Note: the PDK is modified. The flow below ran on ASAP7 with modified .lib files, in which the cells' delays, pin capacitances and power were randomly rescaled. The results are therefore not those of the original ASAP7. The other PDK files (.lef, .gds, wire RC) are unchanged.

[config.mk]
export PLATFORM = asap7
export DESIGN_NAME = line_sync_gen
export DESIGN_NICKNAME = d
export VERILOG_FILES = /design/src/rtl/line_sync_gen.sv
export SDC_FILE = /design/constraint.sdc
export NUM_CORES = 1
export LEC_CHECK = 0
export BUFFER_PORTS_ARGS = -buffer_cell BUFx2_ASAP7_75t_R
export CORE_MARGIN = 1
export CORE_UTILIZATION = 25
export CORNER = WC
export DETAILED_ROUTE_END_ITERATION = 12
export GPL_TIMING_DRIVEN = 0
export PLACE_DENSITY_LB_ADDON = 0.12
export SYNTH_ARGS = -nofsm -noshare
export SYNTH_HDL_FRONTEND = slang
export SYNTH_SLANG_ARGS = --single-unit
export WC_NLDM_LIB_FILES = /design/modified/asap7sc7p5t_AO_RVT_SS_nldm_211120.lib /design/modified/asap7sc7p5t_INVBUF_RVT_SS_nldm_220122.lib /design/modified/asap7sc7p5t_OA_RVT_SS_nldm_211120.lib /design/modified/asap7sc7p5t_SIMPLE_RVT_SS_nldm_211120.lib /design/modified/asap7sc7p5t_SEQ_RVT_SS_nldm_220123.lib
[constraint.sdc]
# times in ps, capacitances in fF
create_clock -name clk -period 2000 [get_ports clk]
set_clock_uncertainty 15 [all_clocks]
set_input_delay 300 -clock clk [delete_from_list [all_inputs] [get_ports clk]]
set_output_delay 300 -clock clk [all_outputs]
set_load 2 [all_outputs]
[src/rtl/line_sync_gen.sv]
// Line-timing transmitter: HSYNC pulse, indexed active window with valid/ready, blanking gap.
// Optional line counter output enabled by defining LINE_SYNC_GEN_LINE_CNT_EN.
module line_sync_gen #(
   parameter int DWIDTH     = 8,
   parameter int SYNC_LEN   = 2,
   parameter int FIRST_IDX  = 2,
   parameter int ACTIVE_LEN = 254,
   parameter int BLANK_LEN  = 4
`ifdef LINE_SYNC_GEN_LINE_CNT_EN
  ,parameter int LWIDTH     = 8
`endif
) (
   input  logic              clk,
   input  logic              rst_n,
   input  logic              start,
   input  logic              cont,
   input  logic              abort,
   output logic              hsync,
   output logic              pix_valid,
   input  logic              pix_ready,
   output logic [DWIDTH-1:0] pix_idx,
   output logic              line_done,
`ifdef LINE_SYNC_GEN_LINE_CNT_EN
   output logic              busy,
   output logic [LWIDTH-1:0] line_cnt
`else
   output logic              busy
`endif
);

   localparam int MAXLEN = (SYNC_LEN > BLANK_LEN) ? SYNC_LEN : BLANK_LEN;
   localparam int CW     = (MAXLEN > 1) ? $clog2(MAXLEN) : 1;
   localparam logic [DWIDTH-1:0] FIRST_V = DWIDTH'(FIRST_IDX);
   localparam logic [DWIDTH-1:0] LAST_V  = DWIDTH'(FIRST_IDX + ACTIVE_LEN - 1);
   localparam logic [CW-1:0]     SYNC_END  = CW'(SYNC_LEN - 1);
   localparam logic [CW-1:0]     BLANK_END = CW'(BLANK_LEN - 1);

   typedef enum logic [1:0] {
      S_IDLE,
      S_SYNC,
      S_ACTIVE,
      S_GAP
   } state_t;

   state_t            state_q, state_d;
   logic [CW-1:0]     cnt_q, cnt_d;
   logic [DWIDTH-1:0] idx_q, idx_d;
   logic              accept;
   logic              last_pix;

   always_ff @(posedge clk or negedge rst_n) begin
      if (!rst_n) begin
         state_q <= S_IDLE;
         cnt_q   <= '0;
         idx_q   <= '0;
      end else begin
         state_q <= state_d;
         cnt_q   <= cnt_d;
         idx_q   <= idx_d;
      end
   end

   always_comb begin
      state_d  = state_q;
      cnt_d    = cnt_q;
      idx_d    = idx_q;
      accept   = (state_q == S_ACTIVE) && pix_ready;
      last_pix = (idx_q == LAST_V);
      case (state_q)
         S_IDLE: begin
            if (start) begin
               state_d = S_SYNC;
               cnt_d   = '0;
            end
         end
         S_SYNC: begin
            if (cnt_q == SYNC_END) begin
               state_d = S_ACTIVE;
               cnt_d   = '0;
               idx_d   = FIRST_V;
            end else begin
               cnt_d = cnt_q + 1'b1;
            end
         end
         S_ACTIVE: begin
            if (accept) begin
               if (last_pix) begin
                  state_d = S_GAP;
                  cnt_d   = '0;
               end else begin
                  idx_d = idx_q + 1'b1;
               end
            end
         end
         S_GAP: begin
            if (cnt_q == BLANK_END) begin
               state_d = cont ? S_SYNC : S_IDLE;
               cnt_d   = '0;
            end else begin
               cnt_d = cnt_q + 1'b1;
            end
         end
         default: begin
            state_d = S_IDLE;
            cnt_d   = '0;
         end
      endcase
      // abort overrides everything, including a start seen in IDLE
      if (abort) begin
         state_d = S_IDLE;
         cnt_d   = '0;
      end
   end

   assign hsync     = (state_q == S_SYNC);
   assign pix_valid = (state_q == S_ACTIVE);
   assign busy      = (state_q != S_IDLE);
   assign pix_idx   = idx_q;
   assign line_done = accept && last_pix;

`ifdef LINE_SYNC_GEN_LINE_CNT_EN
   logic [LWIDTH-1:0] line_cnt_q;

   always_ff @(posedge clk or negedge rst_n) begin
      if (!rst_n) begin
         line_cnt_q <= '0;
      end else if (line_done) begin
         line_cnt_q <= line_cnt_q + 1'b1;
      end
   end

   assign line_cnt = line_cnt_q;
`endif

endmodule

[asap7_excerpts/config.mk]
# Some lines of asap7/config.mk
# A value set with ?= is a default, which the design's own settings replace.
export DONT_USE_CELLS          = *x1p*_ASAP7* *xp*_ASAP7*
export DONT_USE_CELLS          += SDF* ICG*
export IO_PLACER_H             ?= M4
export IO_PLACER_V             ?= M5
export PLACE_DENSITY ?= 0.60
export MIN_ROUTING_LAYER       ?= M2
export MIN_CLK_ROUTING_LAYER   ?= M4
export MAX_ROUTING_LAYER       ?= M7
[asap7_excerpts/tech.lef]
# Some lines of asap7/lef/asap7_tech_1x_201209.lef
LAYER M1
  TYPE ROUTING ;
  DIRECTION VERTICAL ;
  PITCH 0.036 ;
  WIDTH 0.018 ;
END M1
LAYER M2
  TYPE ROUTING ;
  DIRECTION HORIZONTAL ;
  WIDTH 0.018 ;
  PITCH 0.045 0.036 ;
END M2
LAYER M3
  TYPE ROUTING ;
  DIRECTION VERTICAL ;
  PITCH 0.036 ;
  WIDTH 0.018 ;
END M3
LAYER M4
  TYPE ROUTING ;
  DIRECTION HORIZONTAL ;
  PITCH 0.048 ;
  WIDTH 0.024 ;
END M4
LAYER M5
  TYPE ROUTING ;
  DIRECTION VERTICAL ;
  PITCH 0.048 ;
  WIDTH 0.024 ;
END M5
LAYER M6
  TYPE ROUTING ;
  DIRECTION HORIZONTAL ;
  PITCH 0.064 ;
  WIDTH 0.032 ;
END M6
LAYER M7
  TYPE ROUTING ;
  DIRECTION VERTICAL ;
  PITCH 0.064 ;
  WIDTH 0.032 ;
  TYPE ROUTING ;
  DIRECTION VERTICAL ;
END M7
# Some lines of asap7/lef/asap7sc7p5t_28_R_1x_220121a.lef
SITE asap7sc7p5t
  CLASS CORE ;
  SIZE 0.054 BY 0.270 ;
END asap7sc7p5t
[asap7_excerpts/setRC.tcl]
# Some lines of asap7/setRC.tcl
# Resistance in kohm and capacitance in fF, per um of wire. Final timing uses extracted values instead.
set_layer_rc -layer M2 -resistance 4.62311E-02 -capacitance 1.84542E-01
set_layer_rc -layer M3 -resistance 3.63251E-02 -capacitance 1.53955E-01
set_layer_rc -layer M4 -resistance 2.03083E-02 -capacitance 1.89434E-01
set_layer_rc -layer M5 -resistance 1.93005E-02 -capacitance 1.71593E-01
set_layer_rc -layer M6 -resistance 1.18619E-02 -capacitance 1.76146E-01
set_layer_rc -layer M7 -resistance 1.25311E-02 -capacitance 1.47030E-01
set_wire_rc -signal -resistance 3.23151E-02 -capacitance 1.73323E-01
set_wire_rc -clock -resistance 5.13971E-02 -capacitance 1.44549E-01
[asap7_excerpts/modified/cells.lib]
/* modified .lib: these are not the original PDK's values */
/* Excerpt of the modified library that the flow read. Cells: for some kinds of gate, the type with
   the most instances after synthesis. Some cells of the worst setup path after layout are included.
   Delay tables are given for some arcs of that path, cut to the rows and columns near its slews and
   loads. The other tables are samples, cut to their first index points. Units and nominal
   conditions, the same in each file, are given once. Everything else is left out. */
/* /design/modified/asap7sc7p5t_AO_RVT_SS_nldm_211120.lib (modified) */
library (asap7sc7p5t_AO_RVT_SS_nldm_211120) {
  delay_model : table_lookup;
  capacitive_load_unit (1,ff);
  leakage_power_unit : "1pW";
  time_unit : "1ps";
  voltage_unit : "1V";
  input_threshold_pct_fall : 50;
  input_threshold_pct_rise : 50;
  nom_voltage : 0.63;
  output_threshold_pct_fall : 50;
  output_threshold_pct_rise : 50;
  slew_lower_threshold_pct_fall : 10;
  slew_lower_threshold_pct_rise : 10;
  slew_upper_threshold_pct_fall : 90;
  slew_upper_threshold_pct_rise : 90;
  lu_table_template (delay_template_7x7_x1) {
    variable_1 : input_net_transition;
    variable_2 : total_output_net_capacitance;
  }
  cell (AO21x1_ASAP7_75t_R) {
    area : 0.08748;
    leakage_power () {
      value : 1244.54;
    }
    pin (Y) {
      direction : output;
      function : "(A1 * A2) + (B)";
      max_capacitance : 46.08;
      timing () {
        related_pin : "A1";
        timing_sense : positive_unate;
        timing_type : combinational;
        cell_rise (delay_template_7x7_x1) {
          index_1 ("5, 10, 20");
          index_2 ("0.72, 1.44");
          values ( \
            "39.7392, 48.1955", \
            "41.7728, 50.2341", \
            "45.706, 54.1121" \
          );
        }
      }
    }
    pin (A1) {
      direction : input;
      capacitance : 0.591682;
    }
    pin (A2) {
      direction : input;
      capacitance : 0.60749;
    }
    pin (B) {
      direction : input;
      capacitance : 0.608512;
    }
  }
}
/* /design/modified/asap7sc7p5t_INVBUF_RVT_SS_nldm_220122.lib (modified) */
library (asap7sc7p5t_INVBUF_RVT_SS_nldm_211120) {
  lu_table_template (delay_template_7x7_x1) {
    variable_1 : input_net_transition;
    variable_2 : total_output_net_capacitance;
  }
  power_lut_template (power_template_7x7_x1) {
    variable_1 : input_transition_time;
    variable_2 : total_output_net_capacitance;
  }
  cell (BUFx2_ASAP7_75t_R) {
    area : 0.0729;
    leakage_power () {
      value : 1244.69;
    }
    pin (Y) {
      direction : output;
      function : "A";
      max_capacitance : 92.16;
      timing () {
        related_pin : "A";
        timing_sense : positive_unate;
        timing_type : combinational;
        cell_rise (delay_template_7x7_x1) {
          index_1 ("10, 20");
          index_2 ("1.44, 2.88");
          values ( \
            "31.8281, 38.267", \
            "36.1754, 42.5562" \
          );
        }
      }
    }
    pin (A) {
      direction : input;
      capacitance : 0.693905;
    }
  }
  cell (INVx1_ASAP7_75t_R) {
    area : 0.04374;
    leakage_power () {
      value : 636.442;
    }
    pin (Y) {
      direction : output;
      function : "!A";
      max_capacitance : 46.08;
      timing () {
        related_pin : "A";
        timing_sense : negative_unate;
        timing_type : combinational;
        cell_rise (delay_template_7x7_x1) {
          index_1 ("5, 10");
          index_2 ("0.72, 1.44");
          values ( \
            "12.6188, 18.5716", \
            "14.866, 20.8599" \
          );
        }
      }
      internal_power () {
        related_pin : "A";
        rise_power (power_template_7x7_x1) {
          index_1 ("5, 10");
          index_2 ("0.72, 1.44");
          values ( \
            "0.13423, 0.136302", \
            "0.130393, 0.133346" \
          );
        }
      }
    }
    pin (A) {
      direction : input;
      capacitance : 0.769759;
    }
  }
}
/* /design/modified/asap7sc7p5t_OA_RVT_SS_nldm_211120.lib (modified) */
library (asap7sc7p5t_OA_RVT_SS_nldm_211120) {
  lu_table_template (delay_template_7x7_x1) {
    variable_1 : input_net_transition;
    variable_2 : total_output_net_capacitance;
  }
  cell (OAI21x1_ASAP7_75t_R) {
    area : 0.11664;
    leakage_power () {
      value : 1050.07;
    }
    pin (Y) {
      direction : output;
      function : "(!A1 * !A2) + (!B)";
      max_capacitance : 46.08;
      timing () {
        related_pin : "A1";
        timing_sense : negative_unate;
        timing_type : combinational;
        cell_rise (delay_template_7x7_x1) {
          index_1 ("5, 10");
          index_2 ("0.72, 1.44");
          values ( \
            "15.4143, 20.1841", \
            "16.8534, 21.6004" \
          );
        }
      }
    }
    pin (A1) {
      direction : input;
      capacitance : 1.44982;
    }
    pin (A2) {
      direction : input;
      capacitance : 1.23286;
    }
    pin (B) {
      direction : input;
      capacitance : 1.64626;
    }
  }
}
/* /design/modified/asap7sc7p5t_SIMPLE_RVT_SS_nldm_211120.lib (modified) */
library (asap7sc7p5t_SIMPLE_RVT_SS_nldm_211120) {
  lu_table_template (delay_template_7x7_x1) {
    variable_1 : input_net_transition;
    variable_2 : total_output_net_capacitance;
  }
  power_lut_template (power_template_7x7_x1) {
    variable_1 : input_transition_time;
    variable_2 : total_output_net_capacitance;
  }
  cell (AND2x2_ASAP7_75t_R) {
    area : 0.08748;
    pin (Y) {
      direction : output;
      function : "(A * B)";
      max_capacitance : 92.16;
      timing () {
        related_pin : "A";
        timing_sense : positive_unate;
        timing_type : combinational;
        cell_rise (delay_template_7x7_x1) {
          index_1 ("40, 80, 160, 320");
          index_2 ("1.44, 2.88");
          values ( \
            "38.3682, 44.1258", \
            "46.1218, 52.1396", \
            "57.1172, 63.4099", \
            "71.6645, 78.5376" \
          );
        }
      }
    }
    pin (A) {
      direction : input;
      capacitance : 0.581745;
    }
    pin (B) {
      direction : input;
      capacitance : 0.637504;
    }
  }
  cell (AND3x1_ASAP7_75t_R) {
    area : 0.08748;
    leakage_power () {
      value : 1070.54;
    }
    pin (Y) {
      direction : output;
      function : "(A * B * C)";
      max_capacitance : 46.08;
      internal_power () {
        related_pin : "C";
        rise_power (power_template_7x7_x1) {
          index_1 ("5, 10");
          index_2 ("0.72, 1.44, 2.88");
          values ( \
            "0.0702708, 0.0728821, 0.0755671", \
            "0.0685938, 0.071147, 0.0738293" \
          );
        }
      }
    }
    pin (A) {
      direction : input;
      capacitance : 0.713268;
    }
    pin (B) {
      direction : input;
      capacitance : 0.664473;
    }
    pin (C) {
      direction : input;
      capacitance : 0.663446;
    }
  }
  cell (NAND2x1_ASAP7_75t_R) {
    area : 0.08748;
    leakage_power () {
      value : 907.711;
    }
    pin (Y) {
      direction : output;
      function : "(!A) + (!B)";
      max_capacitance : 46.08;
      timing () {
        related_pin : "A";
        timing_sense : negative_unate;
        timing_type : combinational;
        cell_rise (delay_template_7x7_x1) {
          index_1 ("5, 10, 20");
          index_2 ("0.72, 1.44, 2.88");
          values ( \
            "21.1347, 27.8362, 40.9569", \
            "23.4562, 30.2152, 43.3903", \
            "28.4511, 35.1691, 48.3447" \
          );
        }
      }
    }
    pin (A) {
      direction : input;
      capacitance : 1.03589;
    }
    pin (B) {
      direction : input;
      capacitance : 1.03538;
    }
  }
  cell (NOR2x1_ASAP7_75t_R) {
    area : 0.08748;
    leakage_power () {
      value : 811.518;
    }
    pin (Y) {
      direction : output;
      function : "(!A * !B)";
      max_capacitance : 46.08;
      timing () {
        related_pin : "B";
        timing_sense : negative_unate;
        timing_type : combinational;
        cell_rise (delay_template_7x7_x1) {
          index_1 ("80, 160");
          index_2 ("1.44, 2.88, 5.76, 11.52");
          values ( \
            "43.2545, 60.7514, 87.4545, 134.218", \
            "54.1754, 77.4924, 112.938, 167.53" \
          );
        }
      }
    }
    pin (A) {
      direction : input;
      capacitance : 1.28808;
    }
    pin (B) {
      direction : input;
      capacitance : 1.30925;
    }
  }
  cell (OR3x1_ASAP7_75t_R) {
    area : 0.08748;
    leakage_power () {
      value : 853.235;
    }
    pin (Y) {
      direction : output;
      function : "(A) + (B) + (C)";
      max_capacitance : 46.08;
    }
    pin (A) {
      direction : input;
      capacitance : 0.757867;
    }
    pin (B) {
      direction : input;
      capacitance : 0.705046;
    }
    pin (C) {
      direction : input;
      capacitance : 0.705765;
    }
  }
  cell (OR5x2_ASAP7_75t_R) {
    area : 0.13122;
    pin (Y) {
      direction : output;
      function : "(A) + (B) + (C) + (D) + (E)";
      max_capacitance : 92.16;
      timing () {
        related_pin : "B";
        timing_sense : positive_unate;
        timing_type : combinational;
        cell_fall (delay_template_7x7_x1) {
          index_1 ("80, 160");
          index_2 ("2.88, 5.76");
          values ( \
            "175.619, 197.263", \
            "199.494, 221.796" \
          );
        }
      }
    }
    pin (A) {
      direction : input;
      capacitance : 0.665682;
    }
    pin (B) {
      direction : input;
      capacitance : 0.596261;
    }
    pin (C) {
      direction : input;
      capacitance : 0.593981;
    }
    pin (D) {
      direction : input;
      capacitance : 0.597216;
    }
    pin (E) {
      direction : input;
      capacitance : 0.649319;
    }
  }
  cell (TIEHIx1_ASAP7_75t_R) {
    area : 0.04374;
    leakage_power () {
      value : 0.699682;
    }
    pin (H) {
      direction : output;
      function : "1";
    }
  }
  cell (XNOR2x2_ASAP7_75t_R) {
    area : 0.16038;
    leakage_power () {
      value : 2525.57;
    }
    pin (Y) {
      direction : output;
      function : "(A * B) + (!A * !B)";
      max_capacitance : 92.16;
      timing () {
        related_pin : "A";
        timing_sense : positive_unate;
        timing_type : combinational;
        when : "B";
        cell_rise (delay_template_7x7_x1) {
          index_1 ("5, 10");
          index_2 ("1.44, 2.88");
          values ( \
            "36.7375, 43.5174", \
            "38.2622, 45.0445" \
          );
        }
      }
    }
    pin (A) {
      direction : input;
      capacitance : 1.29916;
    }
    pin (B) {
      direction : input;
      capacitance : 1.23666;
    }
  }
}
/* /design/modified/asap7sc7p5t_SEQ_RVT_SS_nldm_220123.lib (modified) */
library (asap7sc7p5t_SEQ_RVT_SS_nldm_220123) {
  lu_table_template (delay_template_7x7) {
    variable_1 : input_net_transition;
    variable_2 : total_output_net_capacitance;
  }
  power_lut_template (passive_power_template_7x1) {
    variable_1 : input_transition_time;
  }
  cell (DFFASRHQNx1_ASAP7_75t_R) {
    area : 0.37908;
    leakage_power () {
      value : 2122.33;
    }
    pin (QN) {
      direction : output;
      function : "IQN";
      max_capacitance : 46.08;
      timing () {
        related_pin : "CLK";
        timing_sense : non_unate;
        timing_type : rising_edge;
        cell_fall (delay_template_7x7) {
          index_1 ("40, 80, 160");
          index_2 ("2.88, 5.76");
          values ( \
            "176.847, 208.055", \
            "193.648, 224.887", \
            "217.451, 248.695" \
          );
        }
      }
    }
    pin (CLK) {
      direction : input;
      capacitance : 0.455681;
      internal_power () {
        when : "(!D * !RESETN * !SETN * !QN)";
        rise_power (passive_power_template_7x1) {
          index_1 ("5, 10");
          values ( \
            "0.297175, 0.294974" \
          );
        }
      }
    }
    pin (D) {
      direction : input;
      capacitance : 0.554202;
    }
    pin (RESETN) {
      direction : input;
      capacitance : 0.739226;
    }
    pin (SETN) {
      direction : input;
      capacitance : 1.07773;
    }
    ff (IQN,IQNN) {
      clear : "!SETN";
      clocked_on : "CLK";
      next_state : "!D";
      preset : "!RESETN";
    }
  }
}
The following results are with the modified .lib, not the original.
======== Word-level counts from Yosys, hierarchy flattened ========
Index checks and enable logic that the tools add are counted.
storage, ports and cells
  register bits after elaboration ......... 12
  input bits .............................. 6
  output and inout bits ................... 12
  logic and storage cells ................. 46
cells by class
  add/sub/neg operators ................... 2
  eq/ne operators ......................... 14
  multiplexer cells ....................... 19
  reduce and logical (&&, ||, !) cells .... 8
operator list
  operator                                                          number
  2-bit 2-to-1 mux                                                  12
  8-bit 2-to-1 mux                                                  3
  2-bit one-hot mux with 4 select lines                             2
  8-bit one-hot mux with 2 select lines                             1
  3-bit by 2-bit != test with 1-bit output (second input constant)  3
  8-bit by 1-bit adder with 8-bit output (second input constant)    1
  8-bit == test (second input constant)                             1
  2-bit == test (second input constant)                             3
  3-bit != test (second input constant)                             2
  5-bit AND reduction                                               1
  2-bit by 1-bit == test with 1-bit output (second input constant)  2
  2-bit by 1-bit != test with 1-bit output (second input constant)  2
  4-bit AND reduction                                               1
  2-bit nonzero test                                                2
  3-bit AND reduction                                               1
  2-bit by 1-bit adder with 2-bit output (second input constant)    1
  1-bit logical AND                                                 2
  2-bit zero test                                                   1
  2-bit != test (second input constant)                             1
  1-bit 2-to-1 mux                                                  1

======== Longest topological paths before layout ========
  word-level depth ........................ 5
  gate-level depth with buffers ........... 5

======== Worst setup path before layout ========
Ideal clock, no wire load.
  kind .................................... register to output
  from .................................... register idx_q[0] (netlist: pix_idx[0])
  to ...................................... output line_done
  arrival time ............................ 501.8 ps
  setup slack ............................. 1183.2 ps
  stages on the path, launching flop included .. 4
  buffers on the path ..................... 0
  cell sequence ........................... DFFASRHQNx1 -> OR5x2 -> NOR2x1 -> AND2x2
on the way
  longest elaborated chain between the ends .. 2
RTL lines
  item                    RTL line  text
  from (decl)             47        logic [DWIDTH-1:0] idx_q, idx_d;
  from (signal assigned)  59        idx_q <= idx_d;
  8-bit == test           68        last_pix = (idx_q == LAST_V);
  1-bit logical AND       119       assign line_done = accept && last_pix;
  to (decl)               22        output logic line_done,
Every way passes these cells.

======== Worst setup path in the final report ========
Same ends and word-level chain as after synthesis.

======== Cells and area after synthesis, for the excerpt's cell types ========
instances and area
  cell              number  area of all instances (um2)
  INVx1             15      0.656
  DFFASRHQNx1       12      4.549
  AND3x1            8       0.700
  AO21x1            7       0.612
  NOR2x1            5       0.437
  AND2x2            4       0.350
  OAI21x1           3       0.350
  NAND2x1           3       0.262
  OR3x1             3       0.262
  XNOR2x2           1       0.160
  OR5x2             1       0.131
  BUFx2             1       0.073
  TIEHIx1           1       0.044
  other types (17)  23      2.858
  total             87      11.445

======== Cell delays on the worst setup path of the routed design ========
Extracted parasitics: loads include the wires, and delays are computed at the effective capacitance, not at the whole load.
launch
  kind .................................... register to output
  clock arrival at the launching flip-flop .. 76.5 ps
arc by arc
  cell         pins       edges         wire delay to the input (ps)  slew at the input (ps)  fanout  load (fF)  cell delay (ps)
  DFFASRHQNx1  CLK -> QN  rise -> fall  0.0                           41.8                    6       5.63       207.1
  OR5x2        B -> Y     fall -> fall  0.7                           133.3                   3       4.14       201.0
  NOR2x1       B -> Y     fall -> rise  0.4                           87.0                    6       5.28       84.9
  AND2x2       A -> Y     rise -> rise  0.5                           129.7                   1       0.89       50.6
  BUFx2        A -> Y     rise -> rise  0.1                           18.3                    1       2.20       38.7
end of the path
  arrival time ............................ 660.7 ps
  required time ........................... 1685.0 ps
  setup slack ............................. 1024.3 ps

The following results are with the modified .lib, not the original.
==> flow_results.xml <==
<?xml version="1.0" encoding="UTF-8"?>
<metrics>
  <group name="status">
    <metric name="run_status" unit="">completed</metric>
  </group>
  <group name="worst_setup_path">
    <metric name="cp-startpoint" unit="">pix_idx[0]$_DFFE_PN0P_</metric>
    <metric name="required" unit="ps">1685</metric>
    <metric name="critPathArrivalTime" unit="ps">661</metric>
    <metric name="r2r-start" unit="">pix_idx[0]$_DFFE_PN0P_</metric>
    <metric name="worstSetupPathType" unit="">flip-flop to primary output</metric>
    <metric name="setup.worst_path.end_class" unit="">primary output</metric>
    <metric name="path_max_fanout" unit="">6</metric>
    <metric name="critPathLaunchType" unit="">flip-flop</metric>
  </group>
  <group name="cts">
    <metric name="clock_sinks" unit="">12</metric>
    <metric name="cts.reportedPaths.clkPinSlew" unit="ps">42</metric>
    <metric name="cts_tree" unit="">done</metric>
    <metric name="tritoncts.num_buffers" unit="">3</metric>
    <metric name="max-clock-path-buffers" unit="">2</metric>
    <metric name="cts_post_setup_buffers_inserted" unit="">0</metric>
    <metric name="post_cts.resized_instances" unit="">0</metric>
    <metric name="hold_buffers" unit="">0</metric>
    <metric name="htreeDepth" unit="">1</metric>
    <metric name="root_buffer" unit="">BUFx2_ASAP7_75t_R</metric>
    <metric name="clock_latency" unit="ps">79</metric>
  </group>
  <group name="sta">
    <metric name="rsz0062_at_grt" unit="">no</metric>
    <metric name="whs" unit="ps">149</metric>
    <metric name="finalHoldViolCount" unit="">0</metric>
    <metric name="worst_slack" unit="ps">1024</metric>
    <metric name="period_minus_slack" unit="ps">976</metric>
    <metric name="tightest_slew" unit="ps">189</metric>
    <metric name="setup_viol" unit="">0</metric>
    <metric name="totalNegativeSetupSlack" unit="ps">0</metric>
    <metric name="min_period_over_period" unit="%">48.8</metric>
    <metric name="relSlewSlack" unit="%">41.0</metric>
    <metric name="fmax" unit="MHz">1020</metric>
    <metric name="slew_viol_final" unit="">0</metric>
  </group>
  <group name="route">
    <metric name="remaining_drc_errors" unit="">0</metric>
    <metric name="route.antenna.remaining_nets" unit="">0</metric>
    <metric name="vias" unit="">910</metric>
    <metric name="detailedRoute.firstIterationViolations" unit="">1</metric>
    <metric name="wire_per_inst" unit="um">1.55</metric>
    <metric name="routed_via_density" unit="">5.48</metric>
    <metric name="m3_length" unit="um">113</metric>
    <metric name="wl_m4" unit="um">16</metric>
    <metric name="detail_route.wirelength.m2" unit="um">112</metric>
    <metric name="postRouteWirelength" unit="um">258</metric>
    <metric name="dr.pass1.iters" unit="">2</metric>
  </group>
  <group name="layout">
    <metric name="layout_commonest_cell" unit="">BUFx2_ASAP7_75t_R</metric>
    <metric name="post_route_cells_drive_above_1_share" unit="%">33.9</metric>
    <metric name="most-common-layout-cells" unit="">21 x BUFx2_ASAP7_75t_R, 15 x INVx1_ASAP7_75t_R, 12 x DFFASRHQNx1_ASAP7_75t_R, 12 x TIEHIx1_ASAP7_75t_R, 8 x AND3x1_ASAP7_75t_R</metric>
    <metric name="finalInstanceArea" unit="um2">14.8</metric>
    <metric name="post_layout_net_count" unit="">126</metric>
    <metric name="final.fill_count" unit="">223</metric>
    <metric name="num_antenna_cells" unit="">0</metric>
    <metric name="area_delta_synth_final" unit="%">29.2</metric>
  </group>
  <group name="floorplan">
    <metric name="std_cell_rows" unit="">24</metric>
    <metric name="core_region_area" unit="um2">43.4</metric>
    <metric name="floorplan.die_area" unit="um2">76.8</metric>
    <metric name="die_width" unit="um">8.77</metric>
    <metric name="initial_core_util" unit="%">26.4</metric>
    <metric name="ioPinCount" unit="">18</metric>
    <metric name="die_h" unit="um">8.77</metric>
  </group>
  <group name="logic_synthesis">
    <metric name="per_instance_average_area_after_synthesis" unit="um2">0.132</metric>
    <metric name="postSynthRegisterBits" unit="">12</metric>
    <metric name="ys_warn_count" unit="">1</metric>
    <metric name="synthesized_instance_count" unit="">87</metric>
    <metric name="synth_seq_area_share" unit="%">39.7</metric>
    <metric name="synthDistinctLibCells" unit="">30</metric>
    <metric name="netlist_area" unit="um2">11.4</metric>
  </group>
  <group name="power_and_ir_drop">
    <metric name="cellInternalPower" unit="mW">0.0109</metric>
    <metric name="power.share.clock" unit="%">16.4</metric>
    <metric name="power.total" unit="mW">0.0186</metric>
    <metric name="static_leakage" unit="nW">99.5</metric>
    <metric name="p_switching" unit="mW">0.00761</metric>
    <metric name="power.ir.vdd_worst" unit="V">0.000157</metric>
    <metric name="p_seq_share" unit="%">45.0</metric>
    <metric name="power.combinational.fraction" unit="%">38.6</metric>
    <metric name="netSwitchingFraction" unit="%">40.8</metric>
    <metric name="power_density" unit="nW/um2">1260</metric>
  </group>
  <group name="place">
    <metric name="portBuffers" unit="">17</metric>
    <metric name="finalWeightedCongestion" unit="">0.480</metric>
    <metric name="placed_area" unit="um2">14.6</metric>
    <metric name="place.detailed.hpwl" unit="um">198</metric>
    <metric name="placement.setup.worst_slack" unit="ps">1123</metric>
  </group>
  <group name="hold_path">
    <metric name="worst_hold_path_type" unit="">flip-flop to flip-flop</metric>
    <metric name="worst_hold_startpoint" unit="">cnt_q[1]$_DFFE_PN0P_</metric>
  </group>
  <group name="global_routing">
    <metric name="grt_max_degree" unit="">13</metric>
    <metric name="grt_util_all_layers" unit="%">4.26</metric>
    <metric name="first_global_vias" unit="">866</metric>
    <metric name="grt_overflow_total" unit="">0</metric>
    <metric name="first_pass_grt_wire_length" unit="um">403</metric>
  </group>
  <group name="run">
    <metric name="max_cap_violations" unit="">0</metric>
  </group>
</metrics>
-- final timing paths --
check / end / cells past startpoint / slack [ps]
worst max-delay path: line_done / 4 / 1024
worst min-delay path: cnt_q[1]$_DFFE_PN0P_ / 1 / 149
worst max register to register: pix_idx[1]$_DFFE_PN0P_ / 4 / 1280
worst min register to register: cnt_q[1]$_DFFE_PN0P_ / 1 / 149
max in group asynchronous: pix_idx[1]$_DFFE_PN0P_ / 1 / 1743
min in group asynchronous: pix_idx[5]$_DFFE_PN0P_ / 1 / 183
-- critical path, cell delays in order (launching register included) --
cell and delay (ps):
DFFASRHQNx1_ASAP7_75t_R 207, OR5x2_ASAP7_75t_R 201, NOR2x1_ASAP7_75t_R 85, AND2x2_ASAP7_75t_R 51, BUFx2_ASAP7_75t_R 39
-- Yosys cell counts --
cell                     count  area share (%)
AND2x2_ASAP7_75t_R           4             3.1
AND3x1_ASAP7_75t_R           8             6.1
AND4x1_ASAP7_75t_R           3             2.7
AND4x2_ASAP7_75t_R           2             2.0
AND5x1_ASAP7_75t_R           1             1.0
AO211x2_ASAP7_75t_R          1             2.0
AO21x1_ASAP7_75t_R           7             5.4
AO21x2_ASAP7_75t_R           1            0.89
AO31x2_ASAP7_75t_R           1             2.0
AO32x1_ASAP7_75t_R           1             1.0
AOI211x1_ASAP7_75t_R         1             1.5
AOI21x1_ASAP7_75t_R          1             1.0
BUFx2_ASAP7_75t_R            1            0.64
DFFASRHQNx1_ASAP7_75t_R     12              40
INVx1_ASAP7_75t_R           15             5.7
NAND2x1_ASAP7_75t_R          3             2.3
NOR2x1_ASAP7_75t_R           5             3.8
NOR3x1_ASAP7_75t_R           1             1.4
OA211x2_ASAP7_75t_R          1             1.0
OA21x2_ASAP7_75t_R           3             2.7
OAI21x1_ASAP7_75t_R          3             3.1
OR2x2_ASAP7_75t_R            1            0.76
OR3x1_ASAP7_75t_R            3             2.3
OR3x2_ASAP7_75t_R            1            0.89
OR4x1_ASAP7_75t_R            1            0.89
OR4x2_ASAP7_75t_R            2             2.0
OR5x1_ASAP7_75t_R            1             1.0
OR5x2_ASAP7_75t_R            1             1.1
TIEHIx1_ASAP7_75t_R          1            0.38
XNOR2x2_ASAP7_75t_R          1             1.4
-- layout make-up --
type	instances	area, um2	share of cell area (%)
plain buffers	1	0.0729	0.493
clock buffers	3	0.219	1.48
inverters	15	0.656	4.44
multi-input cells	58	6.12	41.4
flip-flops and latches	12	4.55	30.8
well taps	48	1.40	9.47
tie cells	12	0.525	3.55
repair buffers	17	1.24	8.38
-- stage by stage --
stage	utilization [%]	instances
final	34.1	166
after global routing	34.1	166
after CTS	34.1	166
after detailed placement	33.6	163
after global placement	33.6	163
after floorplan	-	98
-- cells by family after synthesis --
logic type                after synthesis  share of synthesized area [%]
AOI/OAI and AO/OA                      20                           20.6
xor gates and xnor gates                1                           1.40
buffers and inverters                  16                           6.37
DFF                                    12                           39.7
other                                   1                          0.382
and+or+nand+nor                        37                           31.5
-- state kept, by name, indices dropped and copies added, names as in the netlist --
signal   cells
cnt_q        2
state_q      2
pix_idx      8
-- metal layers --
layer	GRT usage (%)	up-vias	share of wire, %
M1	-	358	-
M2	9.61	501	43
M3	7.42	36	44
M4	1.39	15	6.2
M5	2.58	0	6.2
M6	0	0	0
M7	0	-	0
-- power by group through the flow --
stage / registers, mW / logic (mW) / clock network, mW
3_3_place_gp: 0.00858 / 0.00725 / 0
3_5_place_dp: 0.00859 / 0.00730 / 0
6_report: 0.00839 / 0.00720 / 0.00306
4_1_cts: 0.00840 / 0.00731 / 0.00311
2_1_floorplan: 0.00840 / 0.00540 / 0
5_1_grt: 0.00849 / 0.00761 / 0.00326
Note: power is estimated with default switching activity, not from simulation.
